**src/rtl/pc_redirect_unit.sv**
```systemverilog
// Fetch PC owner: applies X-stage redirects, kills wrong-path F/D instructions for a fixed
// number of advancing cycles, traps misaligned targets and counts redirects.
module pc_redirect_unit #(
    parameter logic [31:0] RESET_PC     = 32'h0000_2000,
    parameter logic [31:0] TRAP_PC      = 32'h0000_1000,
    parameter int unsigned FLUSH_CYCLES = 2
) (
    input  logic        clk_i,
    input  logic        rst_ni,
    input  logic        x_valid_i,
    input  logic        x_pc_sel_i,
    input  logic        x_jalr_i,
    input  logic [31:0] x_target_i,
    input  logic        stall_in_i,
    input  logic        imem_ready_i,
    output logic        imem_req_o,
    output logic [31:0] imem_addr_o,
    output logic        flush_fd_o,
    output logic        trap_misalign_o,
    output logic [31:0] trap_epc_o,
    output logic [31:0] redirect_count_o
);

    localparam logic [1:0] StBoot  = 2'd0;
    localparam logic [1:0] StRun   = 2'd1;
    localparam logic [1:0] StFlush = 2'd2;

    localparam logic [2:0] CntLoad = 3'(FLUSH_CYCLES - 1);

    logic [1:0]  state_q, state_d;
    logic [31:0] pc_q, pc_d;
    logic [2:0]  cnt_q, cnt_d;
    logic [31:0] count_q, count_d;
    logic [31:0] epc_q, epc_d;
    logic        trap_q, trap_d;

    logic        redirect;
    logic        misalign;
    logic [31:0] tgt;

    assign tgt      = x_jalr_i ? {x_target_i[31:1], 1'b0} : x_target_i;
    assign misalign = |tgt[1:0];
    assign redirect = x_valid_i & x_pc_sel_i & ~stall_in_i & (state_q != StBoot);

    assign imem_req_o       = (state_q != StBoot);
    assign imem_addr_o      = pc_q;
    // Boot and flush always kill; in run only a live redirect does.
    assign flush_fd_o       = (state_q != StRun) | redirect;
    assign trap_misalign_o  = trap_q;
    assign trap_epc_o       = epc_q;
    assign redirect_count_o = count_q;

    always_comb begin
        state_d = state_q;
        pc_d    = pc_q;
        cnt_d   = cnt_q;
        count_d = count_q;
        epc_d   = epc_q;
        trap_d  = 1'b0;
        if (redirect) begin
            count_d = count_q + 32'd1;
            trap_d  = misalign;
            cnt_d   = CntLoad;
            state_d = (FLUSH_CYCLES == 1) ? StRun : StFlush;
            if (misalign) begin
                pc_d  = TRAP_PC;
                epc_d = tgt;
            end else begin
                pc_d  = tgt;
            end
        end else begin
            if (imem_req_o && imem_ready_i && !stall_in_i) begin
                pc_d = pc_q + 32'd4;
            end
            unique case (state_q)
                StBoot:  state_d = StRun;
                StFlush: begin
                    if (!stall_in_i) begin
                        cnt_d = cnt_q - 3'd1;
                        if (cnt_q == 3'd1) begin
                            state_d = StRun;
                        end
                    end
                end
                default: ;
            endcase
        end
    end

    always_ff @(posedge clk_i or negedge rst_ni) begin
        if (!rst_ni) begin
            state_q <= StBoot;
            pc_q    <= RESET_PC;
            cnt_q   <= 3'd0;
            count_q <= 32'd0;
            epc_q   <= 32'd0;
            trap_q  <= 1'b0;
        end else begin
            state_q <= state_d;
            pc_q    <= pc_d;
            cnt_q   <= cnt_d;
            count_q <= count_d;
            epc_q   <= epc_d;
            trap_q  <= trap_d;
        end
    end

endmodule

```
**config.mk**
```make
export PLATFORM = asap7
export DESIGN_NAME = pc_redirect_unit
export DESIGN_NICKNAME = d
export VERILOG_FILES = /design/src/rtl/pc_redirect_unit.sv
export SDC_FILE = /design/constraint.sdc
export NUM_CORES = 1
export LEC_CHECK = 0
export BUFFER_PORTS_ARGS = -buffer_cell BUFx2_ASAP7_75t_R
export CELL_PAD_IN_SITES_DETAIL_PLACEMENT = 1
export CELL_PAD_IN_SITES_GLOBAL_PLACEMENT = 2
export CORE_ASPECT_RATIO = 0.6
export CORE_MARGIN = 2.5
export CORE_UTILIZATION = 36
export CORNER = BC
export CTS_CLUSTER_DIAMETER = 20
export CTS_CLUSTER_SIZE = 12
export DETAILED_ROUTE_END_ITERATION = 7
export PLACE_DENSITY = 0.79
export SLEW_MARGIN = 10
export SYNTH_ARGS = -nofsm -noshare
export SYNTH_HDL_FRONTEND = slang
export SYNTH_SLANG_ARGS = --single-unit
```
**constraint.sdc**
```tcl
# times in ps, capacitances in fF
create_clock -name clk_i -period 270 [get_ports clk_i]
set_clock_uncertainty 15 [all_clocks]
set_input_delay 27 -clock clk_i [delete_from_list [all_inputs] [get_ports clk_i]]
set_output_delay 27 -clock clk_i [all_outputs]
set_load 10 [all_outputs]
```
==> impl_metrics.tcl, run 1 <==
set metrics [dict create \
    drive_above_1_share 0.391 \
    yosysWarningCount 1 \
    antenna_left 0 \
    critPathSlowestCell "OR5x1" \
    cp.required_ps 293 \
    drtIter0Drc 116 \
    holdWs_ps 1.34 \
    grt_pass1_wl_um 3720 \
    synth_area_leaders "DFFASRHQNx1 48%, AO21x1 6.2%, INVx1 5.7%" \
    combPwrFrac 0.508 \
    setup_viol_count_final 0 \
    rsz0062_at_grt "false" \
    design.die.area_um2 399 \
    num_io_pins 138 \
    ys_seq_area_frac 0.477 \
    grt_pass1_vias 6405 \
    core_um2 212 \
    peakVddDrop_mv 5.89 \
    clockBufferDepth 2 \
    rows 41 \
    worst_pin_slew_ps 134 \
    drv_cap 0 \
    drt_pre_antenna_iters 4 \
    switching_share 0.486 \
    dr_wl_m4_um 280 \
    clk_latency_ps 53 \
    drt-m2-wl_um 972 \
    cts_resized 0 \
    endpoint_kind "flip-flop" \
    worst-setup-path-type "reg -> reg" \
    internal_power_mw 1.09 \
    avgRoutedWirePerCell_um 2.46 \
    path_cells "OR5x1, OR4x1, OR5x1, OR3x1, XNOR2x2" \
    cp.arrival_ps 282 \
    finish.utilization 0.498 \
    dp.cells 890 \
    drc 0 \
    grt_use_total 0.0739 \
    port_buffers 135 \
    syn2layout_area_growth_pct 32.6 \
    cts_max_level 3 \
    power.leakage_nw 53.7 \
    power_density_nw_per_um2 20100 \
    start_kind "flip-flop" \
    num_vias 6772 \
    route.m3.wl_um 1060 \
    tns_ps 0 \
    worst_path_largest_cell_delay_ps 53 \
    yosysMostFrequentCell "INVx1" \
    power_switching_mw 1.03 \
    syn-instance-count 565 \
    p_seq_frac 0.336 \
    via_per_inst 6.81 \
    synth-main-ff-cell "DFFASRHQNx1" \
    yosysUniqueCellTypes 31 \
    avgSynthCellArea_um2 0.141 \
    cts_made_buffers 9 \
    clockRootBuffer "BUFx4" \
    finalWirelength_um 2440 \
    min_path_type "in -> reg" \
    slew_violations 0 \
    cts.sinks 100 \
    grt_overflow_total 0 \
    max_freq_mhz 3860 \
    clk_pin_slew_ps 25 \
    die_height_um 16.5 \
    final_nets 946 \
    start_util 0.376 \
    synthTopCellsByCount "104 x INVx1, 100 x DFFASRHQNx1, 56 x AO21x1" \
    synth_top_cell_by_area "DFFASRHQNx1" \
    worstPathMaxFanout 7 \
    crit_path_frequent_cell "OR5x1" \
    netlist_area_um2 79.5 \
    n_antenna_cell 0 \
    die_x_um 24.2 \
    grt_max_degree 32 \
    tritoncts "done" \
    maxSlewHeadroom 0.582 \
    yosysTopAreaCellShare 0.477 \
    async_flop_share 1.00 \
    gp_congestion 0.554 \
    final_cells 994 \
    finalCriticalPeriod_ps 259 \
    hold_viol 0 \
    finalCritPeriodShare 0.960 \
    synth_seq_cells 100 \
    status "finished, final reports clean" \
    p_clk_frac 0.156 \
    post-dp-hpwl_um 1890 \
]
-- power by group through the flow --
stage	clock [mW]	combinational (mW)	sequential (mW)
6_report	0.330	1.08	0.711
3_3_place_gp	0	1.02	0.732
2_1_floorplan	0	0.765	0.728
4_1_cts	0.335	1.08	0.711
3_5_place_dp	0	1.03	0.735
5_1_grt	0.350	1.12	0.719
-- timing repair --
action / 4_1_cts / 5_1_grt
endpoints found under the hold margin: 92 / 1
endpoints found under the setup margin: 1 / 0
setup buffers: 3 / 0
hold buffers: 84 / 1
-- through the flow --
| stage | cell area, µm² | setup slack (ps) | total power [mW] |
|---|---|---|---|
| after floorplan | 83.8 | 30.0 | 1.49 |
| after global placement | 97.2 | 20.2 | 1.76 |
| after detailed placement | 97.2 | 16.3 | 1.76 |
| after CTS | 105 | 11.9 | 2.13 |
| after global routing | 105 | 4.95 | 2.19 |
| final | 105 | 10.7 | 2.12 |
-- cells in the final DEF (no fill, tap or decap), drive strengths merged --
cell,Yosys,final
BUF,27,268
INV,104,110
DFFASRHQN,100,100
TIEHI,1,100
AO21,56,56
AND3,31,31
XNOR2,30,30
NAND2,29,29
OR3,29,29
OR4,27,27
OA21,18,18
OR2,18,18
OAI21,14,14
OR5,13,13
NOR2,13,13
AOI22,12,12
AND2,11,11
AOI21,10,10
OA211,7,7
AO221,6,6
AO32,4,4
TIELO,1,2
AOI211,1,1
AO22,1,1
OA31,1,1
OA22,1,1
-- flip-flops by register name (all words and copies together) (netlist names) --
register	cells
redirect_count_o	32
cnt_q	3
state_q	2
imem_addr_o	30
trap_misalign_o	1
trap_epc_o	32
-- cell type report --
class / count / area, µm²
clock buffers: 10 / 1.15
clock inverters: 6 / 0.539
fillers: 1539 / 106
inverters: 104 / 4.55
multi-input cells: 332 / 34.7
flip-flops and latches: 100 / 37.9
well taps: 82 / 2.39
tie cells: 102 / 4.46
repair buffers: 258 / 19.7
-- final timing paths --
kind	from	to	slack [ps]	cells past startpoint
max in group asynchronous	rst_ni	imem_addr_o[20]	173	4
min in group asynchronous	rst_ni	trap_epc_o[0]	4	3
min reg2reg	cnt_q[2]	cnt_q[2]	25	1
max	redirect_count_o[8]	redirect_count_o[26]	11	5
min	x_target_i[26]	imem_addr_o[26]	1	5
max reg2reg	redirect_count_o[8]	redirect_count_o[26]	11	5
-- worst max-delay path, delay by kind of cell, from the launching register on --
family           cells  cell delay [ps]
flip-flops           1               52
AND/OR/NAND/NOR      4              155
XOR/XNOR             1               21
-- routing by layer --
metal  global-route usage  up-vias  share of wire
M4                 0.0345      107           0.11
M5                 0.0230        0          0.053
M3                  0.135      431           0.43
M1                      -     2466              -
M6                      0        0              0
M2                  0.169     3768           0.40
M7                      0        -              0
-- cells by family (layout without fill, tap and decap cells) --
| group | after synthesis | count (layout) | share of synthesized area |
|---|---|---|---|
| AOI/OAI and AO/OA | 131 | 131 | 0.178 |
| xor gates and xnor gates | 30 | 30 | 0.0613 |
| buffers and inverters | 131 | 378 | 0.0849 |
| DFF | 100 | 100 | 0.477 |
| other | 2 | 102 | 0.00110 |
| and+or+nand+nor | 171 | 171 | 0.198 |
(Power assumes the default switching activity.)
==> run 2, diff against run 1 <==
--- a/config.mk
+++ b/config.mk
@@ -6,7 +6,7 @@
 export NUM_CORES = 1
 export LEC_CHECK = 0
 export BUFFER_PORTS_ARGS = -buffer_cell BUFx2_ASAP7_75t_R
-export CELL_PAD_IN_SITES_DETAIL_PLACEMENT = 1
+export CELL_PAD_IN_SITES_DETAIL_PLACEMENT = 2
 export CELL_PAD_IN_SITES_GLOBAL_PLACEMENT = 2
 export CORE_ASPECT_RATIO = 0.6
 export CORE_MARGIN = 2.5
==> run 2 against run 1 <==
Effect of this change: non-clock buffer count up 4; clock-buffer cell count down 1; clock power down 3%; register-to-register slack about the same; first-iteration DRC count up 11%; worst hold slack better by 0.15 ps; utilization up 0.21 points; sequential power about the same; wire length up 7.7%; largest cell class unchanged; via count up 2.0%.
==> impl_metrics.tcl, run 2 (synthesis results as in run 1) <==
set metrics [dict create \
    status "finished, final reports clean" \
    grt_pass1_vias 6586 \
    final_nets 950 \
    post-dp-hpwl_um 1980 \
    p_clk_frac 0.151 \
    tritoncts "done" \
    internal_power_mw 1.07 \
    max_freq_mhz 3840 \
    clk_pin_slew_ps 23 \
    ff2ff_path_depth 7 \
    avgRoutedWirePerCell_um 2.64 \
    finalCriticalPeriod_ps 261 \
    endpoint_kind "flip-flop" \
    final_cells 998 \
    r2r-end "imem_addr_o[25]" \
    fin_ws_ps 9.47 \
    syn2layout_area_growth_pct 33.2 \
    hold_viol 0 \
    rows 41 \
    cts.sinks 100 \
    clockBufferDepth 2 \
    slew_violations 0 \
    grt_max_degree 32 \
    finalWirelength_um 2630 \
    tns_ps 0 \
    antenna_left 0 \
    maxSlewHeadroom 0.598 \
    power_density_nw_per_um2 20000 \
    drt-m2-wl_um 1040 \
    holdWs_ps 1.49 \
    top_layer_used "M5" \
    drive_above_1_share 0.395 \
    cts_made_buffers 9 \
    worstPathMaxFanout 9 \
    num_vias 6905 \
    r2r_slack_ps 9 \
    die_height_um 16.5 \
    route.m3.wl_um 1190 \
    drtIter0Drc 129 \
    dp.cells 890 \
    placed_cell_area_um2 97.2 \
    layout_common_cells "224 x BUFx2, 104 x INVx1, 100 x DFFASRHQNx1, 100 x TIEHIx1, 56 x AO21x1" \
    port_buffers 135 \
    n_antenna_cell 0 \
    switching_share 0.494 \
    finish.utilization 0.500 \
    via_per_inst 6.92 \
    min_path_type "in -> async" \
    combPwrFrac 0.512 \
    grt_overflow_total 0 \
    r2r-start "imem_addr_o[2]" \
    start_util 0.376 \
    place_ws_ps 17.7 \
    power_switching_mw 1.05 \
    rsz0062_at_grt "false" \
    clk_latency_ps 53 \
    core_um2 212 \
    setup_viol_count_final 0 \
    final_common_cell "BUFx2" \
    grt_use_total 0.0780 \
    worst_pin_slew_ps 129 \
    design.die.area_um2 399 \
    grt_pass1_wl_um 3890 \
    drv_cap 0 \
    cp.required_ps 294 \
    num_io_pins 138 \
    p_seq_frac 0.336 \
    drc 0 \
    power.leakage_nw 54.0 \
    gp_congestion 0.554 \
    finalCritPeriodShare 0.965 \
    cts_max_level 3 \
    peakVddDrop_mv 5.61 \
    die_x_um 24.2 \
    dr_wl_m4_um 274 \
    cp.arrival_ps 285 \
    drt_pre_antenna_iters 4 \
    worst-setup-path-type "reg -> reg" \
    fin_area_um2 106 \
    power_mw 2.12 \
    start_kind "flip-flop" \
    clockRootBuffer "BUFx4" \
]
run 2: changes by cell type in the layout (fill, tap and decap cells not counted):
cell,previous run,this run
BUFx2,220,224
INVx3,2,0
INVx5,3,5
BUFx12,1,0
CKINVDCx5p33,0,1
OR5x1,13,12
OR5x2,0,1
run 2: worst max path at each step:
stage                         from              endpoint  depth (start not counted)  slack (ps)
2_1_floorplan       imem_addr_o[6]       imem_addr_o[31]                          7          30
3_3_place_gp   redirect_count_o[8]  redirect_count_o[26]                          5          20
3_5_place_dp   redirect_count_o[8]  redirect_count_o[29]                          5          18
4_1_cts             imem_addr_o[2]       imem_addr_o[25]                          7           8
5_1_grt             imem_addr_o[2]       imem_addr_o[25]                          7           3
6_report            imem_addr_o[2]       imem_addr_o[25]                          7           9
run 2: timing repair:
item / CTS / global route
endpoints found under the setup margin: 1 / 1
resized for setup: 0 / 1
hold endpoints to repair: 93 / 2
pin swaps: 1 / 0
hold buffers: 87 / 2
setup buffers: 3 / 0
run 2: power by group through the flow:
stage	Combinational (mW)	Sequential, mW	Clock [mW]
floorplan	0.765	0.728	0
global placement	1.02	0.732	0
detailed placement	1.03	0.735	0
CTS	1.09	0.712	0.327
global route	1.12	0.721	0.341
finish	1.08	0.712	0.321
run 2: worst max-delay path, cell delays in order (launching register included):
cell	delay, ps
DFFASRHQNx1	55
OR5x2	49
OR4x1	43
BUFx3	25
NOR2x1	11
OA211x2	20
AO221x1	15
BUFx2	14
run 2: final cells by class:
cell class,instances,area (µm²)
Tap cell,82,2.39
Multi-Input combinational cell,332,34.7
Fill cell,1482,106
Clock inverter,7,0.919
Clock buffer,9,0.919
Sequential cell,100,37.9
Inverter,104,4.55
Tie cell,102,4.46
Timing Repair Buffer,262,19.9
run 2: per-layer routing:
| metal | global-route usage | vias to the layer above |
|---|---|---|
| M2 | 0.177 | 3888 |
| M4 | 0.0319 | 105 |
| M6 | 0 | 0 |
| M7 | 0 | - |
| M3 | 0.150 | 438 |
| M5 | 0.0213 | 0 |
| M1 | - | 2474 |
==> run 3, diff against run 2 <==
--- a/config.mk
+++ b/config.mk
@@ -5,17 +5,18 @@
 export SDC_FILE = /design/constraint.sdc
 export NUM_CORES = 1
 export LEC_CHECK = 0
-export BUFFER_PORTS_ARGS = -buffer_cell BUFx2_ASAP7_75t_R
 export CELL_PAD_IN_SITES_DETAIL_PLACEMENT = 2
 export CELL_PAD_IN_SITES_GLOBAL_PLACEMENT = 2
 export CORE_ASPECT_RATIO = 0.6
 export CORE_MARGIN = 2.5
-export CORE_UTILIZATION = 36
+export CORE_UTILIZATION = 41
 export CORNER = BC
 export CTS_CLUSTER_DIAMETER = 20
 export CTS_CLUSTER_SIZE = 12
 export DETAILED_ROUTE_END_ITERATION = 7
-export PLACE_DENSITY = 0.79
+export DONT_BUFFER_PORTS = 1
+export HOLD_SLACK_MARGIN = 10.0
+export PLACE_DENSITY = 0.78
 export SLEW_MARGIN = 10
 export SYNTH_ARGS = -nofsm -noshare
 export SYNTH_HDL_FRONTEND = slang
==> run 3 against run 2 <==
Effect of this change: critical path depth is 1 higher; worst setup slack worse by 0.27 ps; worst hold slack better by 11 ps; fmax is 0.10% lower; sequential power is 2% higher; utilization is 4.9 points higher; highest routed layer unchanged.
==> impl_metrics.tcl, run 3 (synthesis results as in run 1) <==
set metrics [dict create \
    critPathSlowestCell "DFFASRHQNx1" \
    worst-setup-path-type "reg -> reg" \
    endpoint_kind "flip-flop" \
    clk_latency_ps 51 \
    place_ws_ps 16.0 \
    cts_max_level 3 \
    maxSlewHeadroom 0.453 \
    grt_max_degree 100 \
    finalWirelength_um 2870 \
    post-dp-hpwl_um 1850 \
    worstPathMaxFanout 7 \
    clockBufferDepth 2 \
    grt_overflow_total 0 \
    drv_cap 0 \
    grt_pass1_vias 6282 \
    num_io_pins 138 \
    finalCriticalPeriod_ps 261 \
    cts.sinks 100 \
    clk_pin_slew_ps 23 \
    gp_congestion 0.550 \
    finalCritPeriodShare 0.966 \
    antenna_left 0 \
    multiInputGateArea_um2 34.8 \
    design.die.area_um2 363 \
    layout_common_cells "199 x BUFx2, 104 x INVx1, 100 x DFFASRHQNx1, 100 x TIEHIx1, 56 x AO21x1" \
    peakVddDrop_mv 4.91 \
    start_util 0.421 \
    power_density_nw_per_um2 20000 \
    n_antenna_cell 0 \
    crit_family "simple AND/OR/NAND/NOR gates" \
    tritoncts "done" \
    cts_made_buffers 9 \
    rows 39 \
    slew_violations 0 \
    syn2layout_area_growth_pct 30.5 \
    worst_path_largest_cell_delay_ps 55 \
    grt_use_total 0.0885 \
    core_um2 189 \
    avgRoutedWirePerCell_um 2.97 \
    ff_latch_area_um2 37.9 \
    worst_pin_slew_ps 175 \
    min_path_type "in -> reg" \
    cp.required_ps 295 \
    drive_above_1_share 0.374 \
    cp.arrival_ps 285 \
    max_freq_mhz 3830 \
    clockRootBuffer "BUFx4" \
    drt_pre_antenna_iters 4 \
    start_kind "flip-flop" \
    status "finished, final reports clean" \
    setup_viol_count_final 0 \
    via_per_inst 7.25 \
    rsz0062_at_grt "false" \
    tns_ps 0 \
    final_common_cell "BUFx2" \
    port_buffers 0 \
    num_vias 6993 \
    path_cells "OR5x1, BUFx3, OR5x1, INVx1, AO32x1, BUFx2, AO21x1, BUFx2" \
    die_height_um 15.8 \
    critPathBufInv 4 \
    power.leakage_nw 53.6 \
    final_nets 921 \
    drc 0 \
    fill_cells 1379 \
    die_x_um 23.0 \
    fin_ws_ps 9.21 \
    hold_viol 0 \
    grt_pass1_wl_um 3960 \
    drtIter0Drc 178 \
]
## run 3: changes by cell type in the layout (fill, tap and decap cells not counted), moves of 2 or more
cell,delta
BUFx3,-6
INVx5,-2
BUFx2,-25
BUFx8,+4
## run 3: per-stage QoR
stage	util	total power, mW	area (µm²)	hold slack, ps	instances
after global routing	0.549	2.13	104	9.69	965
after floorplan	-	1.49	83.8	-13.8	665
after global placement	0.460	1.59	86.8	3.23	745
after CTS	0.530	2.02	100	-18.6	916
after detailed placement	0.460	1.60	86.8	3.10	745
final	0.549	2.08	104	12.1	965
## run 3: path summary, 6_finish.rpt
kind	start	to	slack (ps)	depth (start not counted)
max	imem_addr_o[5]	imem_addr_o[19]	9	8
min	x_target_i[12]	trap_epc_o[12]	12	5
max reg2reg	imem_addr_o[5]	imem_addr_o[19]	9	8
min reg2reg	cnt_q[2]	cnt_q[2]	30	1
max in group asynchronous	rst_ni	trap_epc_o[15]	153	6
min in group asynchronous	rst_ni	imem_addr_o[13]	20	6
## run 3: power breakdown
group,total [mW],switching [mW],internal [mW]
clock,0.334,0.205,0.130
combinational,1.02,0.724,0.291
sequential,0.727,0.102,0.625
## run 3: cell type report
type	instances	share of cell area
clock buffer	12	0.0129
clock inverter	4	0.00365
inverter	104	0.0439
multi-input combinational	332	0.335
sequential	100	0.365
tap	78	0.0219
tie	102	0.0430
timing repair buffer	233	0.174
## run 3: metal layers
metal	GRT usage	wire [µm]	share of wire	up-vias
M6	0	0	0	0
M1	-	-	-	2420
M4	0.0414	316	0.11	114
M5	0.0290	138	0.048	0
M7	0	0	0	-
M2	0.190	1070	0.37	3986
M3	0.173	1350	0.47	473
## run 3: tightest hold or removal path, stage by stage
cell and delay (ps):
BUFx2 11, BUFx2 13, BUFx2 13, OA21x2 16
BUFx2 12
## run 3: what timing repair did
item / 4_1_cts / 5_1_grt
hold buffers: 155 / 45
endpoints found under the setup margin: 1 / 2
endpoints found under the hold margin: 171 / 40
pin swaps: 0 / 1
cloned: 0 / 0
setup buffers: 0 / 4
